**config.mk**
```make
export PLATFORM = asap7
export DESIGN_NAME = noc_credit_vc_rx_flat
export DESIGN_NICKNAME = d
export VERILOG_FILES = /design/src/rtl/noc_credit_vc_rx_if.sv /design/src/rtl/noc_credit_vc_rx.sv /design/src/flat_wrapper.sv
export SDC_FILE = /design/constraint.sdc
export NUM_CORES = 1
export LEC_CHECK = 0
export ABC_AREA = 1
export CORE_UTILIZATION = 65
export CORNER = WC
export CTS_BUF_LIST = BUFx8_ASAP7_75t_R
export CTS_CLUSTER_SIZE = 20
export DETAILED_ROUTE_END_ITERATION = 8
export DONT_BUFFER_PORTS = 1
export GPL_ROUTABILITY_DRIVEN = 1
export PLACE_DENSITY = 0.9
export SYNTH_ARGS = -nofsm -noshare
export SYNTH_HDL_FRONTEND = slang
export SYNTH_SLANG_ARGS = --single-unit
```
**constraint.sdc**
```tcl
# times in ps, capacitances in fF
create_clock -name clk -period 530 [get_ports clk]
set_clock_uncertainty 5 [all_clocks]
set_input_delay 26.5 -clock clk [delete_from_list [all_inputs] [get_ports clk]]
set_output_delay 26.5 -clock clk [all_outputs]
set_load 2 [all_outputs]
```
**src/rtl/noc_credit_vc_rx_if.sv**
```systemverilog
// Credit-link receive bundle: upstream flit link, credit return and switch-side head/pop signals.
// master = upstream transmitter plus local switch; slave = the receive block.
interface noc_credit_vc_rx_if #(
  parameter int VC_W = 3,
  parameter int X_W  = 2,
  parameter int Y_W  = 2,
  parameter int D_W  = 32
);
  logic            link_v;
  logic [VC_W-1:0] link_vc;
  logic [X_W-1:0]  link_x;
  logic [Y_W-1:0]  link_y;
  logic [D_W-1:0]  link_d;
  logic            cr_v;
  logic [VC_W-1:0] cr_vc;
  logic [VC_W-1:0] o_v;
  logic [X_W-1:0]  o_x;
  logic [Y_W-1:0]  o_y;
  logic [D_W-1:0]  o_d;
  logic [VC_W-1:0] o_sel;
  logic [VC_W-1:0] i_pop;
  logic            err;
  logic            empty;

  modport master (
    output link_v, link_vc, link_x, link_y, link_d, i_pop,
    input  cr_v, cr_vc, o_v, o_x, o_y, o_d, o_sel, err, empty
  );

  modport slave (
    input  link_v, link_vc, link_x, link_y, link_d, i_pop,
    output cr_v, cr_vc, o_v, o_x, o_y, o_d, o_sel, err, empty
  );
endinterface

```
**src/rtl/noc_credit_vc_rx.sv**
```systemverilog
// Per-VC credit link receiver: one FIFO per VC, lowest-index head mux, one credit per pop.
// Optional protocol checking with sticky err is enabled by defining NOC_CREDIT_RX_CHECK_EN.
module noc_credit_vc_rx #(
  parameter int VC_W  = 3,
  parameter int X_W   = 2,
  parameter int Y_W   = 2,
  parameter int D_W   = 32,
  parameter int DEPTH = 4
) (
  input logic              clk,
  input logic              rst_n,
  noc_credit_vc_rx_if.slave ifc
);
  localparam int FLIT_W = X_W + Y_W + D_W;
  localparam int PTR_W  = $clog2(DEPTH);
  localparam int CNT_W  = $clog2(DEPTH + 1);

  logic [VC_W-1:0]   nonempty;
  logic [VC_W-1:0]   wr_en;
  logic [VC_W-1:0]   pop_en;
  logic [VC_W-1:0]   sel;
  logic [FLIT_W-1:0] flit_in;
  logic [FLIT_W-1:0] head [VC_W];
  logic [FLIT_W-1:0] head_sel;
  logic              wr_legal;
  logic              pop_legal;
  logic              cr_v_reg;
  logic [VC_W-1:0]   cr_vc_reg;

  function automatic logic [PTR_W-1:0] ptr_inc(input logic [PTR_W-1:0] p);
    return (p == PTR_W'(DEPTH - 1)) ? '0 : p + 1'b1;
  endfunction

`ifdef NOC_CREDIT_RX_CHECK_EN
  logic [VC_W-1:0] full;
  logic            bad;
  logic            err_reg;

  // Full is judged on the pre-edge count: a same-cycle pop's credit has not reached upstream yet.
  assign wr_legal  = $onehot(ifc.link_vc) && ((ifc.link_vc & full) == '0);
  assign pop_legal = $onehot0(ifc.i_pop);
  assign bad       = (ifc.link_v && !wr_legal) || !pop_legal;

  always_ff @(posedge clk or negedge rst_n) begin
    if (!rst_n) begin
      err_reg <= 1'b0;
    end else if (bad) begin
      err_reg <= 1'b1;
    end
  end

  assign ifc.err = err_reg;
`else
  assign wr_legal  = 1'b1;
  assign pop_legal = 1'b1;
  assign ifc.err   = 1'b0;
`endif

  assign flit_in = {ifc.link_x, ifc.link_y, ifc.link_d};
  assign wr_en   = (ifc.link_v && wr_legal) ? ifc.link_vc : '0;
  assign pop_en  = pop_legal ? (ifc.i_pop & nonempty) : '0;

  generate
    for (genvar gi = 0; gi < VC_W; gi++) begin : g_vc
      logic [FLIT_W-1:0] mem [DEPTH];
      logic [PTR_W-1:0]  wr_ptr_reg;
      logic [PTR_W-1:0]  rd_ptr_reg;
      logic [CNT_W-1:0]  cnt_reg;

      // Storage needs no reset: only occupied slots are ever presented.
      always_ff @(posedge clk) begin
        if (wr_en[gi]) begin
          mem[wr_ptr_reg] <= flit_in;
        end
      end

      always_ff @(posedge clk or negedge rst_n) begin
        if (!rst_n) begin
          wr_ptr_reg <= '0;
          rd_ptr_reg <= '0;
          cnt_reg    <= '0;
        end else begin
          if (wr_en[gi]) begin
            wr_ptr_reg <= ptr_inc(wr_ptr_reg);
          end
          if (pop_en[gi]) begin
            rd_ptr_reg <= ptr_inc(rd_ptr_reg);
          end
          cnt_reg <= cnt_reg + CNT_W'(wr_en[gi]) - CNT_W'(pop_en[gi]);
        end
      end

      assign nonempty[gi] = (cnt_reg != '0);
      assign head[gi]     = mem[rd_ptr_reg];
`ifdef NOC_CREDIT_RX_CHECK_EN
      assign full[gi]     = (cnt_reg == CNT_W'(DEPTH));
`endif
    end
  endgenerate

  // Isolate the lowest set bit of the non-empty mask.
  assign sel = nonempty & (~nonempty + 1'b1);

  always_comb begin
    head_sel = '0;
    for (int i = 0; i < VC_W; i++) begin
      head_sel = head_sel | ({FLIT_W{sel[i]}} & head[i]);
    end
  end

  always_ff @(posedge clk or negedge rst_n) begin
    if (!rst_n) begin
      cr_v_reg  <= 1'b0;
      cr_vc_reg <= '0;
    end else begin
      cr_v_reg  <= |pop_en;
      cr_vc_reg <= pop_en;
    end
  end

  assign ifc.o_v   = nonempty;
  assign ifc.o_sel = sel;
  assign {ifc.o_x, ifc.o_y, ifc.o_d} = head_sel;
  assign ifc.cr_v  = cr_v_reg;
  assign ifc.cr_vc = cr_vc_reg;
  assign ifc.empty = (nonempty == '0) && !ifc.link_v;
endmodule

```
**src/flat_wrapper.sv**
```systemverilog
// flat-port wrapper written by rule: the top's interface ports become plain ports
module noc_credit_vc_rx_flat 
#(
  parameter int VC_W  = 3,
  parameter int X_W   = 2,
  parameter int Y_W   = 2,
  parameter int D_W   = 32,
  parameter int DEPTH = 4
)
  (clk, rst_n, ifc_link_v, ifc_link_vc, ifc_link_x, ifc_link_y, ifc_link_d, ifc_i_pop, ifc_cr_v, ifc_cr_vc, ifc_o_v, ifc_o_x, ifc_o_y, ifc_o_d, ifc_o_sel, ifc_err, ifc_empty);
  noc_credit_vc_rx_if #(.VC_W(VC_W), .X_W(X_W), .Y_W(Y_W), .D_W(D_W)) ifc_i ();
  input logic clk;
  input logic rst_n;
  input wire logic [$bits(ifc_i.link_v)-1:0] ifc_link_v;
  input wire logic [$bits(ifc_i.link_vc)-1:0] ifc_link_vc;
  input wire logic [$bits(ifc_i.link_x)-1:0] ifc_link_x;
  input wire logic [$bits(ifc_i.link_y)-1:0] ifc_link_y;
  input wire logic [$bits(ifc_i.link_d)-1:0] ifc_link_d;
  input wire logic [$bits(ifc_i.i_pop)-1:0] ifc_i_pop;
  output wire logic [$bits(ifc_i.cr_v)-1:0] ifc_cr_v;
  output wire logic [$bits(ifc_i.cr_vc)-1:0] ifc_cr_vc;
  output wire logic [$bits(ifc_i.o_v)-1:0] ifc_o_v;
  output wire logic [$bits(ifc_i.o_x)-1:0] ifc_o_x;
  output wire logic [$bits(ifc_i.o_y)-1:0] ifc_o_y;
  output wire logic [$bits(ifc_i.o_d)-1:0] ifc_o_d;
  output wire logic [$bits(ifc_i.o_sel)-1:0] ifc_o_sel;
  output wire logic [$bits(ifc_i.err)-1:0] ifc_err;
  output wire logic [$bits(ifc_i.empty)-1:0] ifc_empty;
  assign ifc_i.link_v = ifc_link_v;
  assign ifc_i.link_vc = ifc_link_vc;
  assign ifc_i.link_x = ifc_link_x;
  assign ifc_i.link_y = ifc_link_y;
  assign ifc_i.link_d = ifc_link_d;
  assign ifc_i.i_pop = ifc_i_pop;
  assign ifc_cr_v = ifc_i.cr_v;
  assign ifc_cr_vc = ifc_i.cr_vc;
  assign ifc_o_v = ifc_i.o_v;
  assign ifc_o_x = ifc_i.o_x;
  assign ifc_o_y = ifc_i.o_y;
  assign ifc_o_d = ifc_i.o_d;
  assign ifc_o_sel = ifc_i.o_sel;
  assign ifc_err = ifc_i.err;
  assign ifc_empty = ifc_i.empty;
  noc_credit_vc_rx #(.VC_W(VC_W), .X_W(X_W), .Y_W(Y_W), .D_W(D_W), .DEPTH(DEPTH)) u_core (.clk(clk), .rst_n(rst_n), .ifc(ifc_i));
endmodule
```
; ---- After elaboration in Yosys (flattened, before gate mapping)
; Memory sizes are Yosys's and may differ from the RTL's.
; Cells that the tools add are included.
[word_totals]
rom_bits = 0
wordCells = 61
latchBits = 0
out_inout_bits = 48
input_bits = 45
memories = 3
reg_bits = 25
ramBits = 432
[classes]
n_mux = 13
mul = 0
div_mod_pow = 0
n_bitwise = 8
eq_ne = 6
n_addsub = 13
shifts = 0
order_cmp = 0
reduce_logical = 7
[memory_table]
columns = name, words, word_bits, rd, rd_ports_with_merged_regs, wr, line_no
row1 = u_core.g_vc[0].mem, 4, 36, 1, 0, 1, noc_credit_vc_rx.sv:65  ; logic [FLIT_W-1:0] mem [DEPTH];
row2 = u_core.g_vc[1].mem, 4, 36, 1, 0, 1, noc_credit_vc_rx.sv:65
row3 = u_core.g_vc[2].mem, 4, 36, 1, 0, 1, noc_credit_vc_rx.sv:65
[ops]
columns = operator, count
row1 = bitwise AND 36 bit, 3
row2 = OR 36 bit, 2
row3 = adder 2 x 1 -> 2 bit (second input constant), 6
row4 = == test 2 bit (second input constant), 6
row5 = two-way mux 2 bit, 6
row6 = adder 3 x 1 -> 3 bit, 3
row7 = nonzero test 3 bit, 3
row8 = subtractor 3 x 1 -> 3 bit, 3
row9 = bitwise AND 3 bit, 2
row10 = two-way mux 1 bit, 6
row11 = adder 3 x 1 -> 3 bit (second input constant), 1
row12 = zero test 3 bit, 1
row13 = two-way mux 3 bit, 1
row14 = NOT 3 bit, 1
row15 = OR reduction 3 bit, 1
row16 = logical AND 1 bit, 1
row17 = zero test 1 bit, 1

; ---- Depth between registers and ports, before layout
[logic_depth]
word_depth = 7
depth_mapped = 7
mapped_depth_nobuf = 7

; ---- Worst setup path before layout
; Ideal clock, no wire load.
[synth_timing]
path_type = register -> register
startpoint = reg u_core.g_vc[1].cnt_reg[1]
endpoint = reg u_core.g_vc[1].cnt_reg[1]
period_less_slack_ps = 425.0
stages_incl_launch_ff = 8
n_path_buf = 0
required_time_ps = 488.1
slack_ps = 105.0
t_arrival_ps = 383.1
cell_sequence = DFFASRHQNx1 > NAND2x1 > OAI21x1 > NAND2x1 > INVx1 > OA21x2 > FAx1 > INVx1
[synth_via]
elab_chain_cells = 3
[synth_lines]
columns = element, line_no
row1 = from (decl), noc_credit_vc_rx.sv:68  ; logic [CNT_W-1:0] cnt_reg;
row2 = from (signal assigned), noc_credit_vc_rx.sv:89  ; cnt_reg <= cnt_reg + CNT_W'(wr_en[gi]) - CNT_W'(pop_en[gi]);
row3 = "parallel branches: the longest is 2 deep, another holds adder 3 x 1 -> 3 bit", --
row4 = subtractor 3 x 1 -> 3 bit (*), noc_credit_vc_rx.sv:89
; Mark *: on every way between the ends.
; A chain may end at the register's enable or synchronous reset.

; ---- Worst setup path in the final report
[layout_timing]
startpoint = reg u_core.g_vc[1].rd_ptr_reg[0]
endpoint = out ifc_o_d[25]
[layout_via]
elab_chain_cells = 4
[layout_lines]
columns = element, line_no
row1 = from (decl), noc_credit_vc_rx.sv:67  ; logic [PTR_W-1:0] rd_ptr_reg;
row2 = from (signal assigned), noc_credit_vc_rx.sv:87  ; rd_ptr_reg <= ptr_inc(rd_ptr_reg);
row3 = memory (4 x 36 bit), --
row4 = bitwise AND 36 bit, noc_credit_vc_rx.sv:107  ; head_sel = head_sel | ({FLIT_W{sel[i]}} & head[i]);
row5 = OR 36 bit (2 in series), noc_credit_vc_rx.sv:107
row6 = to (decl), flat_wrapper.sv:25  ; output wire logic [$bits(ifc_i.o_d)-1:0] ifc_o_d;
; Every way passes these cells.

==> metrics.txt <==
run status=complete, but fails checks; violated checks=setup timing; maximum clock insertion buffer count=3; count of nets left with antenna violations after detail routing=0; worst hold margin=between 7 and 8 ps; switching pwr=between 1.5 and 2 mW; proportion of power drawn by flip-flops and latches=approximately two fifths; critical path fanouts, max=36; critical path class=reg -> out; power share of the clock group=13.3%; detailed-placement wirelength estimate=a little over 4000 µm; number of storage elements in the synthesis netlist=roughly 460; Critical Path, Cell by Cell=BUFx6f > BUFx12f > AOI21x1 > OAI21x1 > AOI21x1 > NOR2x1 > NAND2x1; FP Rows=82; required time at the endpoint of the critical path=between 400 and 500 ps; Netlist Area Pre-Place=around 330 µm²; Avg Vias per Cell=between 7 and 8; relative slew slack=18.2%; Final Hold Violating Endpoints=0; Most Frequent Cell on Critical Path=AOI21x1; Power per Cell Area=13,900 nW/µm²; Critical Path Max Stage Delay=a little over 100 ps; number of buffers added on ports=0; clock transition time at the flip-flop clock pins of the worst setup and hold paths=roughly 23 ps; number of global-route vias before repair=between 20,000 and 25,000; worst-margin pin slew=between 200 and 300 ps; post-route worst setup slack=-6.95 ps; iteration count of the initial detailed-routing pass=4; most common cell in the netlist=NOR2x1; Total Power=~4.9 mW; number of DRC markers in iteration 0=367; Yosys cell types=34; Worst-Skew Late Latency=approximately 130 ps; Setup crit end kind=output port; layout cell share with drive strength beyond 1=27.6%; Largest delay share family, worst path=flip-flops; initial core utilization=between 60% and 70%; mean cell area of the mapped netlist=0.134 µm²; Sinks on Clock Net=457; dpl cells=between 2,000 and 2,500; xor and xnor fraction of the mapped netlist area=0.885%; worst vdd ir=between 5000 and 6000 µV; max-cap check violation count=0; switching power share of the total=a little under two fifths; aggregate global-route resource usage=13.8%; number of inserted diodes=0; critical path data arrival time=around 510 ps; cell taking the most area after synthesis=DFFHQNx1; post-synthesis async set-or-reset flop share=under 10%; overall die area=595 µm²; height of the die=24.4 µm; unrepaired setup endpoints after global routing=true; max reg flops=~430; Via Count=between 20,000 and 25,000; Synth Flop Type=DFFHQNx1; max-slew violation count=0; overall routed net length=~7000 µm; largest family of logic cells by synthesized area=compound AO/OA/AOI/OAI gates; synthesized instance count=between 2,000 and 2,500; CTS tree=built; area fraction of the dominant cell type after synthesis=between 30% and 40%; Area Overhead vs Synth=8.61%; number of fill cells=slightly below 2,000; cts bufs inserted=55; area of all placed cells without fillers=between 300 and 400 µm²; H-tree levels=2; DIE WIDTH=24.4 µm; wire length of the first global-routing pass=about 11,000 µm; adder-cell share of the synthesized area=0.188%; layout net count=roughly 2,700; internal portion of total power=just over 3 mW; post-route fraction of the period consumed by the critical path=101%; core footprint=about 490 µm²; clock root buffer=BUFx8; Fmax=about 1.9 GHz; leakage power=just under 4000 nW; pin count of the biggest net entering global routing=between 70 and 80; final setup fails=5; crit path max-delay cell type=DFFASRHQNx1; synthesized-area fraction occupied by and/or/nand/nor cells=22.4%; sum of buffers and inverters on the critical path=2; last weighted congestion value of the routability-driven placer=0.563; yosys synthesis warning count=1; worst min-delay path category=in -> reg; top-level port count=between 90 and 100; compound-cell area share of the yosys netlist=a little over a quarter; combinational share of power=roughly half; non-filler cells, final=around 2,800; sequential-to-total area share from yosys stat=between 40% and 50%; remaining design rule violation count=0; pre-CTS WS=between 80 and 90 ps; min Tclk post-route=537 ps; per-cell routed wire length=approximately 2.5 µm; top cells by instance count after synthesis=NOR2x1 (474), DFFHQNx1 (432), AO21x1 (320), NAND2x1 (206), OAI21x1 (149); kind of start point of the critical path=flip-flop; Placed Instance Area=317 µm²; most area-consuming cells after synthesis=DFFHQNx1 (39%), NOR2x1 (13%), AO21x1 (8.6%), NAND2x1 (5.5%), OAI21x1 (5.3%); GRT Residual Overflow=0
==> what timing repair did <==
| item | 4_1_cts | 5_1_grt |
|---|---|---|
| endpoints found under the hold margin | 482 | 0 |
| pin swaps | 8 | 46 |
| setup buffers | 14 | 18 |
| gates resized for setup | 48 | 63 |
| endpoints found under the setup margin | 36 | 36 |
| cloned | 3 | 6 |
| hold buffers | 213 | 0 |
==> cell families after synthesis <==
logic type / Yosys count
AOI/OAI and AO/OA: 836
xor gates and xnor gates: 18
adders and majority gates: 3
buffers and inverters: 311
DFF: 457
other: 2
and+or+nand+nor: 803
==> per-layer routing <==
layer	GRT usage, %	wire [µm]	up-vias
M1	-	-	8253
M2	30.5	2260	12000
M3	30.3	3670	1619
M4	2.81	907	210
M5	3.39	228	0
M6	0	0	0
M7	0	0	-
==> tightest hold or removal path: stages <==
cell,delay [ps]
BUFx2,19
BUFx2,27
OAI21x1,11
BUFx2,34
XOR2x2,44
==> final cells by class <==
class / instances / area (µm²) / share of cell area, %
inverters: 102 / 4.99 / 1.41
tie cells: 26 / 1.14 / 0.321
flip-flops and latches: 457 / 135 / 38.2
clock inverters: 26 / 1.37 / 0.387
multi-input cells: 1660 / 164 / 46.3
repair buffers: 317 / 29.5 / 8.33
clock buffers: 73 / 12.8 / 3.61
repair inverters: 1 / 0.0583 / 0.0165
well taps: 164 / 4.78 / 1.35
==> power groups by stage <==
stage / clock [mW] / sequential, mW / combinational [mW]
4_1_cts: 0.655 / 1.87 / 2.28
3_3_place_gp: 0 / 1.89 / 2.12
3_5_place_dp: 0 / 1.91 / 2.15
6_report: 0.659 / 1.88 / 2.40
2_1_floorplan: 0 / 1.87 / 2.00
5_1_grt: 0.683 / 1.90 / 2.49
==> cell usage in the layout (no fill, tap or decap), drive strengths merged <==
cell type / count
AND2: 77
AND3: 6
AO21: 360
AOI21: 145
BUF: 390
CKINVDC: 1
DFFASRHQN: 25
DFFHQN: 432
FA: 3
INV: 128
NAND2: 231
NAND3: 6
NOR2: 477
OA21: 146
OAI21: 149
OAI22: 36
OR3: 6
TIEHI: 25
TIELO: 1
XNOR2: 2
XOR2: 16
==> path summary, 6_finish.rpt <==
path | startpoint | end | slack (ps) | cells past startpoint
max in group asynchronous | rst_n | u_core.ifc.cr_vc[0] | 460 | 5
setup reg to reg | u_core.g_vc[1].cnt_reg[0] | u_core.g_vc[1].cnt_reg[1] | 31 | 10
hold reg to reg | u_core.g_vc[2].mem[2][8] | u_core.g_vc[2].mem[2][8] | 91 | 2
setup / recovery | u_core.g_vc[1].rd_ptr_reg[0] | ifc_o_d[25] | -7 | 7
hold / removal | ifc_i_pop[0] | u_core.g_vc[0].rd_ptr_reg[0] | 8 | 5
min in group asynchronous | rst_n | u_core.g_vc[1].cnt_reg[2] | 17 | 5
==> metrics by stage <==
step / utilization (%) / TNS [ps]
6_report: 71.6 / -14.4
4_1_cts: 70.5 / -3.88
2_1_floorplan: - / 0
5_1_grt: 71.6 / -353
3_5_place_dp: 63.9 / 0
3_3_place_gp: 63.9 / 0
(Power assumes the default switching activity.)
